==> src/rtl/stopwatch_pkg.sv <==
// stopwatch_pkg: shared types, limits and digit weights for the stopwatch display path.
package stopwatch_pkg;
  typedef logic [3:0] bcd_t;
  typedef enum logic {MODE_MMSS, MODE_HHMM} mode_e;
  typedef enum logic [1:0] {IDLE, CONV, DONE} conv_state_e;
  localparam int LIMIT_MMSS = 5999;
  localparam int LIMIT_HHMM = 359999;
  localparam bcd_t BCD_BLANK = 4'hF;
  // Weight of digit k in seconds; HHMM stops at minutes and drops the seconds remainder.
  function automatic logic [16:0] phase_weight(mode_e mode, logic [1:0] k);
    return (mode == MODE_HHMM) ?
      ((k == 2'd0) ? 17'd36000 : (k == 2'd1) ? 17'd3600 : (k == 2'd2) ? 17'd600 : 17'd60) :
      ((k == 2'd0) ? 17'd600 : (k == 2'd1) ? 17'd60 : (k == 2'd2) ? 17'd10 : 17'd1);
  endfunction
endpackage

==> src/rtl/time_bcd_converter.sv <==
// time_bcd_converter: seconds to MM:SS / HH:MM BCD digits by iterative subtraction.
module time_bcd_converter
  import stopwatch_pkg::*;
#(
  parameter int TIME_W   = 17,
  parameter bit LZ_BLANK = 1'b0
) (
  input  logic              clk,
  input  logic              reset_n,
  input  logic              start_i,
  input  logic              mode_i,
  input  logic [TIME_W-1:0] seconds_i,
  output logic              ready_o,
  output logic              valid_o,
  output logic              ovf_o,
  output bcd_t              digit1_o,
  output bcd_t              digit2_o,
  output bcd_t              digit3_o,
  output bcd_t              digit4_o
);
  localparam int RW = (TIME_W > 17) ? TIME_W : 17;
  localparam int LIM_H_I = (((1 << TIME_W) - 1) < LIMIT_HHMM) ? ((1 << TIME_W) - 1) : LIMIT_HHMM;
  localparam logic [RW-1:0] LIM_M = RW'(LIMIT_MMSS);
  localparam logic [RW-1:0] LIM_H = RW'(LIM_H_I);

  if (TIME_W < 13 || TIME_W > 24) begin : g_time_w_check
    $error("time_bcd_converter: TIME_W must be within 13..24");
  end

  conv_state_e     state_q, state_d;
  mode_e           mode_q, mode_d;
  logic [RW-1:0]   rem_q, rem_d;
  logic [1:0]      phase_q, phase_d;
  bcd_t [0:3]      cnt_q, cnt_d;
  bcd_t [0:3]      dig_q, dig_d;
  logic            flag_q, flag_d;
  logic            ovf_q, ovf_d;
  logic [RW-1:0]   w, sec, lim;
  logic            last;

  assign w    = RW'(phase_weight(mode_q, phase_q));
  assign sec  = RW'(seconds_i);
  assign lim  = mode_i ? LIM_H : LIM_M;
  assign last = (rem_q < w) && (phase_q == 2'd3);

  always_ff @(posedge clk or negedge reset_n) begin
    if (!reset_n) begin
      state_q <= IDLE;
      mode_q  <= MODE_MMSS;
      rem_q   <= '0;
      phase_q <= '0;
      cnt_q   <= '0;
      dig_q   <= '0;
      flag_q  <= 1'b0;
      ovf_q   <= 1'b0;
    end else begin
      state_q <= state_d;
      mode_q  <= mode_d;
      rem_q   <= rem_d;
      phase_q <= phase_d;
      cnt_q   <= cnt_d;
      dig_q   <= dig_d;
      flag_q  <= flag_d;
      ovf_q   <= ovf_d;
    end
  end

  always_comb begin
    state_d = (state_q == IDLE) ? (start_i ? CONV : IDLE) :
              (state_q == CONV) ? (last ? DONE : CONV) : IDLE;
  end

  always_comb begin
    mode_d  = mode_q;
    rem_d   = rem_q;
    phase_d = phase_q;
    cnt_d   = cnt_q;
    dig_d   = dig_q;
    flag_d  = flag_q;
    ovf_d   = ovf_q;
    if (state_q == IDLE && start_i) begin
      mode_d  = mode_e'(mode_i);
      flag_d  = sec > lim;
      rem_d   = (sec > lim) ? lim : sec;
      phase_d = 2'd0;
      cnt_d   = '0;
    end else if (state_q == CONV) begin
      if (rem_q >= w) begin
        rem_d          = rem_q - w;
        cnt_d[phase_q] = cnt_q[phase_q] + 4'd1;
      end else if (phase_q != 2'd3) begin
        phase_d = phase_q + 2'd1;
      end else begin
        // Results are published only on the edge into DONE, so outputs hold between conversions.
        dig_d    = cnt_q;
        dig_d[0] = (LZ_BLANK && cnt_q[0] == 4'd0) ? BCD_BLANK : cnt_q[0];
        ovf_d    = flag_q;
      end
    end
  end

  assign ready_o  = (state_q == IDLE);
  assign valid_o  = (state_q == DONE);
  assign ovf_o    = ovf_q;
  assign digit1_o = dig_q[0];
  assign digit2_o = dig_q[1];
  assign digit3_o = dig_q[2];
  assign digit4_o = dig_q[3];
endmodule

==> config.mk <==
export PLATFORM = asap7
export DESIGN_NAME = time_bcd_converter
export DESIGN_NICKNAME = d
export VERILOG_FILES = /design/src/rtl/stopwatch_pkg.sv /design/src/rtl/time_bcd_converter.sv
export SDC_FILE = /design/constraint.sdc
export NUM_CORES = 1
export LEC_CHECK = 0
export BUFFER_PORTS_ARGS = -buffer_cell BUFx2_ASAP7_75t_R
export CAP_MARGIN = 20
export CORE_UTILIZATION = 33
export CORNER = TC
export DETAILED_ROUTE_END_ITERATION = 8
export PLACE_DENSITY = 0.54
export SLEW_MARGIN = 10
export SYNTH_ARGS = -nofsm -noshare
export SYNTH_HDL_FRONTEND = slang
export SYNTH_SLANG_ARGS = --single-unit
==> constraint.sdc <==
# times in ps, capacitances in fF
create_clock -name clk -period 910 [get_ports clk]
set_input_delay 182 -clock clk [delete_from_list [all_inputs] [get_ports clk]]
set_output_delay 182 -clock clk [all_outputs]
set_load 5 [all_outputs]
==> results of run 1 <==
cells by family after synthesis:
family,Yosys count
other cells,1
compound gates,158
fa+ha+maj,5
buf+inv,85
flops,56
simple gates,147
xor+xnor,22
registers in the layout, indices dropped and copies added, names as in the netlist:
register  flops
state_q       2
ovf_o         1
digit4_o      4
digit2_o      4
digit1_o      4
phase_q       2
mode_q        1
rem_q        17
flag_q        1
cnt_q        16
digit3_o      4
layout by cell type, fill, tap and decap left out, types with 9 or more instances in the layout:
master,n
XNOR2x2_ASAP7_75t_R,20
TIEHIx1_ASAP7_75t_R,56
AND2x2_ASAP7_75t_R,27
AOI21x1_ASAP7_75t_R,22
OR2x2_ASAP7_75t_R,9
NOR2x1_ASAP7_75t_R,13
BUFx2_ASAP7_75t_R,39
NAND2x1_ASAP7_75t_R,39
OAI21x1_ASAP7_75t_R,12
OR4x1_ASAP7_75t_R,9
INVx1_ASAP7_75t_R,53
AO21x1_ASAP7_75t_R,30
AO32x1_ASAP7_75t_R,9
AND3x1_ASAP7_75t_R,21
OA21x2_ASAP7_75t_R,34
OA211x2_ASAP7_75t_R,10
DFFASRHQNx1_ASAP7_75t_R,56
final timing paths:
path	startpoint	endpoint
min in group asynchronous	reset_n	digit1_o[2]$_DFFE_PN0P_
max in group asynchronous	reset_n	rem_q[7]$_DFFE_PN0P_
worst min register to register	cnt_q[13]$_DFFE_PN0P_	cnt_q[13]$_DFFE_PN0P_
worst max register to register	phase_q[0]$_DFFE_PN0P_	digit3_o[3]$_DFFE_PN0P_
worst min-delay path	cnt_q[13]$_DFFE_PN0P_	cnt_q[13]$_DFFE_PN0P_
worst max-delay path	phase_q[0]$_DFFE_PN0P_	digit3_o[3]$_DFFE_PN0P_
cell type report:
class                   instances  area [µm²]  share of cell area [%]
multi-input cells             332        37.1                    52.8
flip-flops and latches         56        21.2                    30.2
repair buffers                 42        3.11                    4.42
well taps                     102        2.97                    4.23
tie cells                      56        2.45                    3.49
inverters                      55        2.43                    3.47
clock buffers                   6       0.714                    1.02
clock inverters                 2       0.219                   0.311
critical path, delay by kind of cell (launching register included):
family,cells,cell delay [ps]
buffers and inverters,1,24
adders and majority gates,1,27
and+or+nand+nor,5,294
AOI/OAI and AO/OA,5,134
DFF,1,137
metrics by stage:
step	cell area, µm²	utilization, %	instances
after floorplan	66.3	-	529
after global placement	69.3	36.3	643
after detailed placement	69.3	36.3	643
after CTS	70.2	36.8	651
after global routing	70.2	36.8	651
final	70.2	36.8	651
metal layers:
| layer | GRT usage (%) | up-vias | part of all wire (%) |
|---|---|---|---|
| M7 | 0 | - | 0 |
| M6 | 0 | 0 | 0 |
| M5 | 1.84 | 0 | 2.9 |
| M4 | 1.46 | 29 | 6.4 |
| M3 | 14.0 | 198 | 50 |
| M2 | 16.0 | 2609 | 41 |
| M1 | - | 1741 | - |
report_power, final:
group | internal (mW) | switching, mW | total, mW
combinational | 0.254 | 0.237 | 0.491
sequential | 0.128 | 0.0475 | 0.175
clock | 0.0162 | 0.0267 | 0.0429
==> reports/results.env, run 1 <==
PORT-BUFFER-COUNT=39
GRT_PASS1_WL_UM=2190
AREA_SHARE_OF_AND_OR_NAND_NOR_CELLS_AFTER_SYNTHESIS_PCT=21.5
CRIT_PATH_TOP_DELAY_CELL='DFFASRHQNx1_ASAP7_75t_R'
SYNTH_SEQ_CELLS=56
DRT_ITER0_MARKERS=132
MAX_STAGE_DELAY_PS=137
FINAL_ANTENNA_NET_COUNT=0
GP_CONGESTION=0.574
DR_WL_M4_UM=88
SYNTHXORXNORAREAFRAC_PCT=5.53
TIMING.HOLD.WORST.CLASS='reg2reg'
SKEW_PS=5.09
CRIT_CHAIN='NOR2x1 > AND2x2 > NAND2x1 > FAx1 > INVx1 > AOI22x1 > AO21x1 > AO22x2 > AOI211x1 > OR5x1 > AND2x2 > AOI21x1'
MAXSLEWHEADROOM_PCT=22.5
SYN2LAYOUT_AREA_GROWTH_PCT=10.0
INITIAL_CORE_UTIL_PCT=33.4
CRITICAL_PATH_CLASS='reg2reg'
HTREEDEPTH=2
NETLIST_TOP_CELLS_AREA='DFFASRHQNx1_ASAP7_75t_R, OA21x2_ASAP7_75t_R, NAND2x1_ASAP7_75t_R'
DIE_SPAN_IN_Y_UM=15.9
TIMING.FINAL.CRIT_PERIOD_PS=648
IO_PINS=40
NUMBER_OF_WARNING_MESSAGES_IN_THE_YOSYS_LOG=1
NNETSFINAL=571
MAXIMUM_NUMBER_OF_PINS_ON_ONE_NET_BEFORE_GLOBAL_ROUTE_REPAIR=57
FINAL_MIN_PERIOD_OVER_CLOCK_PERIOD_PCT=71.2
GRT_PASS1_VIAS=4297
REPORT.FINAL.SLEW_VIOL_COUNT=0
TIMING.FINAL.WS_SETUP_PS=262
SYNTH.YOSYS.SEQ_AREA_SHARE_PCT=33.2
PWR_DENSITY_CELL_nW_PER_UM2=10100
ADDER_AND_MAJORITY_GATE_PORTION_OF_THE_SYNTHESIZED_AREA_PCT=1.26
SETUP_VIOL_COUNT_FINAL=0
GLOBALROUTE.TOTALOVERFLOW=0
ROUTED_M3_LENGTH_UM=689
VIA_PER_INST=7.03
PLACEMENT.SETUP.WORST_SLACK_PS=268
POST_DP_HPWL_UM=1010
GRT_UTIL_ALL_LAYERS_PCT=6.85
SHARE_OF_THE_SYNTHESIZED_AREA_IN_COMPOUND_GATES_AO_OA_AOI_OAI_PCT=29.8
WORSTSETUPSTARTPOINTTYPE='register'
POSTSYNTHCELLCOUNT=474
TOTALNEGATIVESETUPSLACK_PS=0
MAIN_COMBINATIONAL_CELL_FAMILY_BY_AREA_AFTER_SYNTHESIS='compound AO/OA/AOI/OAI gates'
DR.PASS1.ITERS=3
DRV_CAP=0
ASYNC_FLOP_SHARE_PCT=100
IRDROPWORSTVDD_mV=1.91
SYNTHTOPCELLSBYCOUNT='DFFASRHQNx1_ASAP7_75t_R, INVx1_ASAP7_75t_R, NAND2x1_ASAP7_75t_R, OA21x2_ASAP7_75t_R, AO21x1_ASAP7_75t_R'
YS.FLOP_TYPE='DFFASRHQNx1_ASAP7_75t_R'
CP.REQUIRED_PS=954
CHIPWIDTH_UM=15.9
DEEPEST_CLOCK_PATH_BUFFER_COUNT=2
TOTAL_POWER_mW=0.709
CTS-RESIZED-GATES=0
CLKTRANSATPATHREGS_PS=34
CPMOSTUSEDCELL='AND2x2_ASAP7_75t_R'
ARRIVAL_PS=692
PLACEABLECOREAREA_UM2=191
HOLD_BUFFERS=0
VIAS=4577
CRITICAL_PATH.ENDPOINT_TYPE='register'
YOSYSTOPAREACELLSHARE_PCT=33.2
SYNTHESIS.AREA_PER_INSTANCE_UM2=0.135
INSERTEDDIODECOUNT=0
SLEW_OF_THE_PIN_WITH_THE_LOWEST_SLEW_MARGIN_PS=248
YOSYS.CELL_TYPES.COUNT=45
POWER.LEAKAGE_nW=46.5
HOLDPATHSTAGES=1
CTS_ROOT_BUFFER='BUFx4_ASAP7_75t_R'
R2R.WORST_PATH.CELLS=12
R2R_SETUP_SLACK_PS=262
NUMCTSBUFFERS=5
MAXCLOCKFREQUENCY_GHz=1.54
FILLERS=983
NETLIST_AREA_BEFORE_PLACEMENT_UM2=63.8
CTS.REPAIR_TIMING.SETUP_BUFFER_COUNT=0
FINAL_LAYOUT_SIZE_SUFFIX_GT1_SHARE_PCT=33.7
CLKLATENCYLATEPIN_PS=63
DRCVIOLATIONCOUNT=0
GRT_SETUP_UNREPAIRED='no'
CRITPATHMAXFANOUT=25
WORST_HOLD_SLACK_PS=55.0
RESULT_OF_THE_RUN='finished, final reports clean'
ROUTEDWLPERCELL_UM=2.12
TOP_CELL_TYPE_BY_TOTAL_AREA_AFTER_SYNTHESIS='DFFASRHQNx1_ASAP7_75t_R'
DETAIL_ROUTE.WIRELENGTH_UM=1380
CLOCK_SINKS=56
FINALHOLDVIOLATIONS=0
DIEAREA_UM2=253
FLOORPLAN.ROWS=51
CTS_TREE='done'
SYNTHMOSTINSTANTIATEDCELL='DFFASRHQNx1_ASAP7_75t_R'
DRT-M2-WL_UM=561
Note: power is estimated with default switching activity, not from simulation.
==> inputs of run 2 (changes only) <==
Settings changed: ABC_AREA set to 1, PLACE_DENSITY 0.54 to 0.56.
Clock period 910 ps to 575 ps, I/O delays scaled along.
==> run 2 against run 1 <==
  * Critical path depth is 4 higher
  * Area after synthesis down 7.3%
  * Synthesized cell count shrank 5.1%
  * Combinational power decreased by 98%
  * Flip-flop and latch count unchanged
  * Count of clock-buffer cells in the layout decreased by 1
  * Largest cell class unchanged
  * Critical path type unchanged
  * Register-to-register slack worse by 220 ps
==> reports/results.env, run 2 <==
CLKTRANSATPATHREGS_PS=34  # about the same
DRT-M2-WL_UM=456  # was 561 µm
GRT_PASS1_VIAS=3742  # was 4297
R2R_PATH_START='mode_q$_DFFE_PN0P_'  # was phase_q[0]$_DFFE_PN0P_
DETAIL_ROUTE.WIRELENGTH_UM=1100  # was 1380 µm
SYNTH_SEQ_CELLS=56  # unchanged
YOSYSTOPAREACELLSHARE_PCT=35.9  # was 33.2%
MAXIMUM_NUMBER_OF_PINS_ON_ONE_NET_BEFORE_GLOBAL_ROUTE_REPAIR=45  # was 57
INITIAL_CORE_UTIL_PCT=33.5  # was 33.4%
REPORT.FINAL.SLEW_VIOL_COUNT=0  # unchanged
CTS.REPAIR_TIMING.SETUP_BUFFER_COUNT=0  # unchanged
POSTSYNTHCELLCOUNT=450  # was 474
IRDROPWORSTVDD_mV=0.902  # was 1.91 mV
SYNTHTOPCELLSBYCOUNT='INVx1_ASAP7_75t_R, NOR2x1_ASAP7_75t_R, DFFASRHQNx1_ASAP7_75t_R, OAI21x1_ASAP7_75t_R, NAND2x1_ASAP7_75t_R'  # was DFFASRHQNx1_ASAP7_75t_R, INVx1_ASAP7_75t_R, NAND2x1_ASAP7_75t_R, OA21x2_ASAP7_75t_R, AO21x1_ASAP7_75t_R
CRITPATHMAXFANOUT=17  # was 25
WORSTSETUPSTARTPOINT='mode_q$_DFFE_PN0P_'  # was phase_q[0]$_DFFE_PN0P_
MAX_STAGE_DELAY_PS=96  # was 137 ps
PORT-BUFFER-COUNT=39  # unchanged
NETLIST_TOP_CELLS_AREA='DFFASRHQNx1_ASAP7_75t_R, NOR2x1_ASAP7_75t_R, OAI21x1_ASAP7_75t_R'  # was DFFASRHQNx1_ASAP7_75t_R, OA21x2_ASAP7_75t_R, NAND2x1_ASAP7_75t_R
TOTAL_POWER_mW=0.141  # was 0.709 mW
CLOCKPOWERSHARE_PCT=43.8  # was 6.1%
TIMING.HOLD.WORST.CLASS='in2async'  # was reg2reg
FINALHOLDVIOLATIONS=0  # unchanged
SETUP_VIOL_COUNT_FINAL=0  # unchanged
TOP_CELL_TYPE_BY_TOTAL_AREA_AFTER_SYNTHESIS='DFFASRHQNx1_ASAP7_75t_R'  # unchanged
SHARE_OF_THE_SYNTHESIZED_AREA_IN_COMPOUND_GATES_AO_OA_AOI_OAI_PCT=25.0  # was 29.8%
MAIN_COMBINATIONAL_CELL_FAMILY_BY_AREA_AFTER_SYNTHESIS='simple AND/OR/NAND/NOR gates'  # was compound AO/OA/AOI/OAI gates
DR.PASS1.ITERS=3  # unchanged
AREA_SHARE_OF_AND_OR_NAND_NOR_CELLS_AFTER_SYNTHESIS_PCT=25.3  # was 21.5%
FINAL_LAYOUT_SIZE_SUFFIX_GT1_SHARE_PCT=21.9  # was 33.7%
YOSYS.CELL_TYPES.COUNT=39  # was 45
ROUTED_M3_LENGTH_UM=554  # was 689 µm
FINAL_ANTENNA_NET_COUNT=0  # unchanged
CRIT_FAMILY='compound AO/OA/AOI/OAI gates'  # was simple AND/OR/NAND/NOR gates
CRIT_CHAIN='INVx6 > NOR2x1 > NAND2x1 > FAx1 > INVx1 > NAND2x1 > NAND3x1 > AOI21x1 > NOR2x1 > OAI21x1 > OAI21x1 > OAI21x1 > NAND2x2 > BUFx6f > NOR2x1 > AO21x1'  # was NOR2x1 > AND2x2 > NAND2x1 > FAx1 > INVx1 > AOI22x1 > AO21x1 > AO22x2 > AOI211x1 > OR5x1 > AND2x2 > AOI21x1
INSERTEDDIODECOUNT=0  # unchanged
CTS-RESIZED-GATES=0  # unchanged
POST_DP_HPWL_UM=866  # was 1010 µm
DEEPEST_CLOCK_PATH_BUFFER_COUNT=2  # unchanged
CP.REQUIRED_PS=622  # was 954 ps
REGISTERS.TOP_BY_FF_COUNT='rem_q'  # unchanged
NETLIST_AREA_BEFORE_PLACEMENT_UM2=59.2  # was 63.8 µm²
PLACEABLECOREAREA_UM2=176  # was 191 µm²
POWER.LEAKAGE_nW=60.2  # was 46.5 nW
DRV_CAP=0  # unchanged
CLKLATENCYLATEPIN_PS=63  # about the same
GLOBALROUTE.TOTALOVERFLOW=0  # unchanged
DRCVIOLATIONCOUNT=0  # unchanged
GRT_UTIL_ALL_LAYERS_PCT=5.88  # was 6.85%
SYNTHXORXNORAREAFRAC_PCT=3.28  # was 5.53%
LARGEST_REG_FLOPS=17  # unchanged
TIMING.FINAL.WS_SETUP_PS=43.2  # was 262 ps
SYNTHESIS.AREA_PER_INSTANCE_UM2=0.132  # was 0.135 µm²
SLEW_OF_THE_PIN_WITH_THE_LOWEST_SLEW_MARGIN_PS=157  # was 248 ps
RESULT_OF_THE_RUN='finished, final reports clean'  # unchanged
FLOORPLAN.ROWS=49  # was 51
SWITCHING_SHARE_PCT=35.1  # was 43.8%
SKEW_PS=5.38  # was 5.09 ps
GP_CONGESTION=0.548  # was 0.574
ARRIVAL_PS=578  # was 692 ps
CTS_ROOT_BUFFER='BUFx4_ASAP7_75t_R'  # unchanged
DIEAREA_UM2=237  # was 253 µm²
NNETSFINAL=569  # was 571
P_SWITCHING_mW=0.0495  # was 0.311 mW
LEADING_REGISTERS_BY_FLOP_COUNT='rem_q (17), cnt_q (16)'  # unchanged
TIMING.FINAL.CRIT_PERIOD_PS=532  # was 648 ps
LAYOUT_COMMONEST_CELL='INVx1_ASAP7_75t_R'
VIAS=3907  # was 4577
PLACEMENT.SETUP.WORST_SLACK_PS=45.7  # was 268 ps
YS.FLOP_TYPE='DFFASRHQNx1_ASAP7_75t_R'  # unchanged
SYNTH.YOSYS.SEQ_AREA_SHARE_PCT=35.9  # was 33.2%
FINALCOREUTILIZATION_PCT=38.1  # was 36.8%
PWR_DENSITY_CELL_nW_PER_UM2=2100  # was 10100 nW/µm²
ADDER_AND_MAJORITY_GATE_PORTION_OF_THE_SYNTHESIZED_AREA_PCT=0.690  # was 1.26%
CTS_TREE='done'  # unchanged
IO_PINS=40  # unchanged
DR_WL_M4_UM=69  # was 88 µm
CLOCK_SINKS=56  # unchanged
SYNTHMOSTINSTANTIATEDCELL='INVx1_ASAP7_75t_R'  # was DFFASRHQNx1_ASAP7_75t_R
DIE_SPAN_IN_Y_UM=15.4  # was 15.9 µm
VIA_PER_INST=6.06  # was 7.03
NUMBER_OF_WARNING_MESSAGES_IN_THE_YOSYS_LOG=1  # unchanged
ASYNC_FLOP_SHARE_PCT=100  # unchanged
ROUTEDWLPERCELL_UM=1.71  # was 2.12 µm
MAXCLOCKFREQUENCY_GHz=1.88  # was 1.54 GHz
HOLD_BUFFERS=0  # unchanged
NUMCTSBUFFERS=5  # unchanged
TOTALNEGATIVESETUPSLACK_PS=0  # unchanged
CRITICAL_PATH_CLASS='reg2reg'  # unchanged
CRITICAL_PATH.ENDPOINT_TYPE='register'  # unchanged
POWER.SHARE.SEQUENTIAL_PCT=49.3  # was 24.7%
TIMING.CRITICAL_PATH.BUF_INV=3  # was 1
MAXSLEWHEADROOM_PCT=51.1  # was 22.5%
MOST_FREQUENT_CELLS_IN_THE_LAYOUT='INVx1_ASAP7_75t_R, NOR2x1_ASAP7_75t_R, DFFASRHQNx1_ASAP7_75t_R, TIEHIx1_ASAP7_75t_R, OAI21x1_ASAP7_75t_R'  # was DFFASRHQNx1_ASAP7_75t_R, TIEHIx1_ASAP7_75t_R, INVx1_ASAP7_75t_R
WORSTSETUPSTARTPOINTTYPE='register'  # unchanged
POWER_INTERNAL_mW=0.0916  # was 0.398 mW
GRT_SETUP_UNREPAIRED='no'  # unchanged
HTREEDEPTH=2  # unchanged
FINAL_MIN_PERIOD_OVER_CLOCK_PERIOD_PCT=92.5  # was 71.2%
PART_OF_THE_POWER_IN_COMBINATIONAL_LOGIC_PCT=6.9  # was 69.2%
SYN2LAYOUT_AREA_GROWTH_PCT=13.5  # was 10.0%
WORST_HOLD_SLACK_PS=48.6  # was 55.0 ps
CHIPWIDTH_UM=15.4  # was 15.9 µm
DRT_ITER0_MARKERS=96  # was 132
GRT_PASS1_WL_UM=1830  # was 2190 µm
CRIT_PATH_TOP_DELAY_CELL='DFFASRHQNx1_ASAP7_75t_R'  # unchanged
==> run 2: final timing paths <==
kind	to	slack [ps]	depth (start not counted)
min	digit4_o[3]$_DFFE_PN0P_	49	1
max	rem_q[5]$_DFFE_PN0P_	43	16
max reg2reg	rem_q[5]$_DFFE_PN0P_	43	16
min in group clk	flag_q$_DFFE_PN0P_	60	1
min reg2reg	flag_q$_DFFE_PN0P_	60	1
max in group asynchronous	rem_q[12]$_DFFE_PN0P_	421	2
==> run 2: power groups by stage <==
stage / Sequential, mW / Combinational [mW] / Clock (mW)
floorplan: 0.0722 / 0.00404 / 0
global placement: 0.0722 / 0.00968 / 0
detailed placement: 0.0722 / 0.00977 / 0
CTS: 0.0696 / 0.00978 / 0.0641
global route: 0.0696 / 0.0106 / 0.0670
finish: 0.0696 / 0.00976 / 0.0618
==> run 2: worst register-to-register path: stages (launching register included) <==
cell	delay, ps
DFFASRHQNx1_ASAP7_75t_R	96
INVx6_ASAP7_75t_R	28
NOR2x1_ASAP7_75t_R	23
NAND2x1_ASAP7_75t_R	17
FAx1_ASAP7_75t_R	31
INVx1_ASAP7_75t_R	24
NAND2x1_ASAP7_75t_R	18
NAND3x1_ASAP7_75t_R	14
AOI21x1_ASAP7_75t_R	29
NOR2x1_ASAP7_75t_R	23
OAI21x1_ASAP7_75t_R	28
OAI21x1_ASAP7_75t_R	25
OAI21x1_ASAP7_75t_R	49
NAND2x2_ASAP7_75t_R	40
BUFx6f_ASAP7_75t_R	38
NOR2x1_ASAP7_75t_R	16
AO21x1_ASAP7_75t_R	17
==> run 2: kinds of logic (layout without fill, tap and decap cells) <==
family,after synthesis,in the layout
DFF,56,56
AOI/OAI and AO/OA,130,130
and+or+nand+nor,155,155
adders and majority gates,2,2
other,1,56
buffers and inverters,94,136
xor gates and xnor gates,12,12
==> run 2: layout make-up <==
type,count,area (µm²)
clock buffers,5,0.510
clock inverters,3,0.525
fillers,898,109
inverters,80,3.81
multi-input cells,299,32.1
flip-flops and latches,56,21.2
well taps,98,2.86
tie cells,56,2.45
repair buffers,48,3.75
==> run 2: through the flow <==
step           cell area (µm²)  instances
2_1_floorplan             61.6        505
3_3_place_gp              66.2        637
3_5_place_dp              66.2        637
4_1_cts                   67.2        645
5_1_grt                   67.2        645
6_report                  67.2        645
==> run 2: layer usage <==
| metal | share of wire [%] | GRT usage, % | vias up |
|---|---|---|---|
| M7 | 0 | 0 | - |
| M3 | 50 | 12.1 | 133 |
| M2 | 41 | 13.6 | 2182 |
| M1 | - | - | 1568 |
| M6 | 0 | 0 | 0 |
| M5 | 1.8 | 1.05 | 0 |
| M4 | 6.3 | 1.86 | 24 |
==> inputs of run 3 (changes only) <==
Settings changed: CORE_UTILIZATION 33 to 26, CTS_CLUSTER_DIAMETER set to 50, PLACE_DENSITY 0.56 to 0.48.
==> run 3 against run 2 <==
  * Combinational power shrank 0.8%
  * Sequential power is essentially flat
  * Clock power shrank 4.9%
  * Setup slack lost 11 ps
  * Critical endpoint is now rem_q[0]$_DFFE_PN0P_
  * Highest routed layer unchanged
==> reports/results.env, run 3 (synthesized netlist as in run 2, its figures left out) <==
RESULT_OF_THE_RUN='finished, final reports clean'  # unchanged
LAYOUT_COMMONEST_CELL='INVx1_ASAP7_75t_R'  # unchanged
DETAIL_ROUTE.WIRELENGTH_UM=1150  # was 1100 µm
CLKLATENCYLATEPIN_PS=63  # about the same
HTREEDEPTH=2  # unchanged
HOLD_BUFFERS=0  # unchanged
DIEAREA_UM2=292  # was 237 µm²
SWITCHING_SHARE_PCT=33.5  # was 35.1%
FLOORPLAN.ROWS=55  # was 49
VIAS=3915  # was 3907
REPORT.FINAL.SLEW_VIOL_COUNT=0  # unchanged
CLOCK_SINKS=56  # unchanged
SETUP_VIOL_COUNT_FINAL=0  # unchanged
DRCVIOLATIONCOUNT=0  # unchanged
CRITPATHMAXFANOUT=30  # was 17
FINAL_CELL_COUNT_NO_FILL=655  # was 645
LEADING_REGISTERS_BY_FLOP_COUNT='rem_q (17), cnt_q (16)'  # unchanged
NUMCTSBUFFERS=5  # unchanged
CHIPWIDTH_UM=17.1  # was 15.4 µm
GLOBALROUTE.TOTALOVERFLOW=0  # unchanged
VIA_PER_INST=5.98  # was 6.06
DIE_SPAN_IN_Y_UM=17.1  # was 15.4 µm
GP_CONGESTION=0.537  # was 0.548
NNETSFINAL=567  # was 569
POWER.LEAKAGE_nW=59.7  # was 60.2 nW
TOTALNEGATIVESETUPSLACK_PS=0  # unchanged
WORSTSETUPSTARTPOINTTYPE='register'  # unchanged
DEEPEST_CLOCK_PATH_BUFFER_COUNT=2  # unchanged
P_SWITCHING_mW=0.0462  # was 0.0495 mW
ARRIVAL_PS=589  # was 578 ps
ROUTEDWLPERCELL_UM=1.75  # was 1.71 µm
FINAL_LAYOUT_SIZE_SUFFIX_GT1_SHARE_PCT=21.7  # was 21.9%
CTS_ROOT_BUFFER='BUFx4_ASAP7_75t_R'  # unchanged
PLACED_CELLS=647  # was 637
REGISTERS.TOP_BY_FF_COUNT='rem_q'  # unchanged
PLACEABLECOREAREA_UM2=223  # was 176 µm²
LARGEST_REG_FLOPS=17  # unchanged
GRT_PASS1_WL_UM=1880  # was 1830 µm
PLACEMENT.SETUP.WORST_SLACK_PS=44.8  # was 45.7 ps
INITIAL_CORE_UTIL_PCT=26.6  # was 33.5%
CTS.REPAIR_TIMING.SETUP_BUFFER_COUNT=0  # unchanged
MAXIMUM_NUMBER_OF_PINS_ON_ONE_NET_BEFORE_GLOBAL_ROUTE_REPAIR=57  # was 45
MOST_FREQUENT_CELLS_IN_THE_LAYOUT='INVx1_ASAP7_75t_R, NOR2x1_ASAP7_75t_R, DFFASRHQNx1_ASAP7_75t_R, TIEHIx1_ASAP7_75t_R'  # was INVx1_ASAP7_75t_R, NOR2x1_ASAP7_75t_R, DFFASRHQNx1_ASAP7_75t_R, TIEHIx1_ASAP7_75t_R, OAI21x1_ASAP7_75t_R
PORT-BUFFER-COUNT=39  # unchanged
CTS-RESIZED-GATES=0  # unchanged
INSERTEDDIODECOUNT=0  # unchanged
PART_OF_THE_POWER_IN_COMBINATIONAL_LOGIC_PCT=7.0  # was 6.9%
FINALHOLDVIOLATIONS=0  # unchanged
POWER_INTERNAL_mW=0.0919  # was 0.0916 mW
TIMING.HOLD.WORST.CLASS='reg2reg'  # was in2async
DRV_CAP=0  # unchanged
CP.REQUIRED_PS=620  # was 622 ps
POWER.SHARE.SEQUENTIAL_PCT=50.4  # was 49.3%
GRT_UTIL_ALL_LAYERS_PCT=5.11  # was 5.88%
TIMING.FINAL.CRIT_PERIOD_PS=543  # was 532 ps
CLOCKPOWERSHARE_PCT=42.5  # was 43.8%
MAXSLEWHEADROOM_PCT=44.2  # was 51.1%
FINAL_MIN_PERIOD_OVER_CLOCK_PERIOD_PCT=94.5  # was 92.5%
GRT_PASS1_VIAS=3822  # was 3742
TIMING.FINAL.WS_SETUP_PS=31.8  # was 43.2 ps
GRT_SETUP_UNREPAIRED='no'  # unchanged
CRITICAL_PATH.ENDPOINT_TYPE='register'  # unchanged
DR.PASS1.ITERS=3  # unchanged
FINAL_ANTENNA_NET_COUNT=0  # unchanged
CLKTRANSATPATHREGS_PS=32  # was 34 ps
MAXCLOCKFREQUENCY_GHz=1.84  # was 1.88 GHz
DRT_ITER0_MARKERS=106  # was 96
IO_PINS=40  # unchanged
SKEW_PS=4.98  # was 5.38 ps
POST_DP_HPWL_UM=885  # was 866 µm
SLEW_OF_THE_PIN_WITH_THE_LOWEST_SLEW_MARGIN_PS=178  # was 157 ps
CRITICAL_PATH_CLASS='reg2reg'  # unchanged
IRDROPWORSTVDD_mV=0.785  # was 0.902 mV
SYN2LAYOUT_AREA_GROWTH_PCT=13.4  # was 13.5%
PWR_DENSITY_CELL_nW_PER_UM2=2060  # was 2100 nW/µm²
CTS_TREE='done'  # unchanged
[run 3: per-layer routing]
layer | vias to the layer above | wire length [µm] | share of wire, % | GRT usage, %
M1 | 1563 | - | - | -
M2 | 2224 | 488 | 43 | 11.8
M3 | 95 | 577 | 50 | 10.4
M4 | 33 | 52 | 4.5 | 1.31
M5 | 0 | 28 | 2.4 | 1.33
M6 | 0 | 0 | 0 | 0
M7 | - | 0 | 0 | 0
[run 3: path summary, 6_finish.rpt]
check	from	end	slack (ps)	cells after the start
worst max-delay path	phase_q[1]$_DFFE_PN0P_	rem_q[0]$_DFFE_PN0P_	32	16
worst min-delay path	flag_q$_DFFE_PN0P_	flag_q$_DFFE_PN0P_	60	1
worst max register to register	phase_q[1]$_DFFE_PN0P_	rem_q[0]$_DFFE_PN0P_	32	16
worst min register to register	flag_q$_DFFE_PN0P_	flag_q$_DFFE_PN0P_	60	1
max in group asynchronous	reset_n	rem_q[1]$_DFFE_PN0P_	439	2
min in group asynchronous	reset_n	digit1_o[3]$_DFFE_PN0P_	95	2
[run 3: final cells by class]
type | count | area (µm²)
Fill cell | 1082 | 156
Tie cell | 56 | 2.45
Timing Repair Buffer | 46 | 3.57
Clock inverter | 2 | 0.190
Sequential cell | 56 | 21.2
Multi-Input combinational cell | 299 | 32.1
Tap cell | 110 | 3.21
Clock buffer | 6 | 0.583
Inverter | 80 | 3.81
[run 3: worst max-delay path, stage by stage, from the launching register on]
cell                     delay (ps)
DFFASRHQNx1_ASAP7_75t_R          98
INVx4_ASAP7_75t_R                23
NAND2x1_ASAP7_75t_R              20
OR3x1_ASAP7_75t_R                37
FAx1_ASAP7_75t_R                 27
INVx1_ASAP7_75t_R                24
NAND2x1_ASAP7_75t_R              18
NAND3x1_ASAP7_75t_R              14
AOI21x1_ASAP7_75t_R              28
NOR2x1_ASAP7_75t_R               22
OAI21x1_ASAP7_75t_R              28
OAI21x1_ASAP7_75t_R              26
OAI21x1_ASAP7_75t_R              49
NAND2x2_ASAP7_75t_R              16
BUFx6f_ASAP7_75t_R               30
NOR2x1_ASAP7_75t_R               20
AO21x2_ASAP7_75t_R               20
[run 3: through the flow]
stage	util (%)	instance area [µm²]	power, mW	hold slack, ps
floorplan	-	61.6	0.0762	59.0
global placement	29.8	66.4	0.0819	60.9
detailed placement	29.8	66.4	0.0819	61.2
CTS	30.1	67.1	0.141	60.1
global route	30.1	67.1	0.145	62.0
finish	30.1	67.1	0.138	59.6
[run 3: power by group through the flow]
| stage | sequential (mW) | combinational (mW) | clock (mW) |
|---|---|---|---|
| 2_1_floorplan | 0.0722 | 0.00404 | 0 |
| 3_3_place_gp | 0.0722 | 0.00970 | 0 |
| 3_5_place_dp | 0.0722 | 0.00975 | 0 |
| 4_1_cts | 0.0697 | 0.00977 | 0.0618 |
| 5_1_grt | 0.0696 | 0.0107 | 0.0648 |
| 6_report | 0.0697 | 0.00968 | 0.0588 |
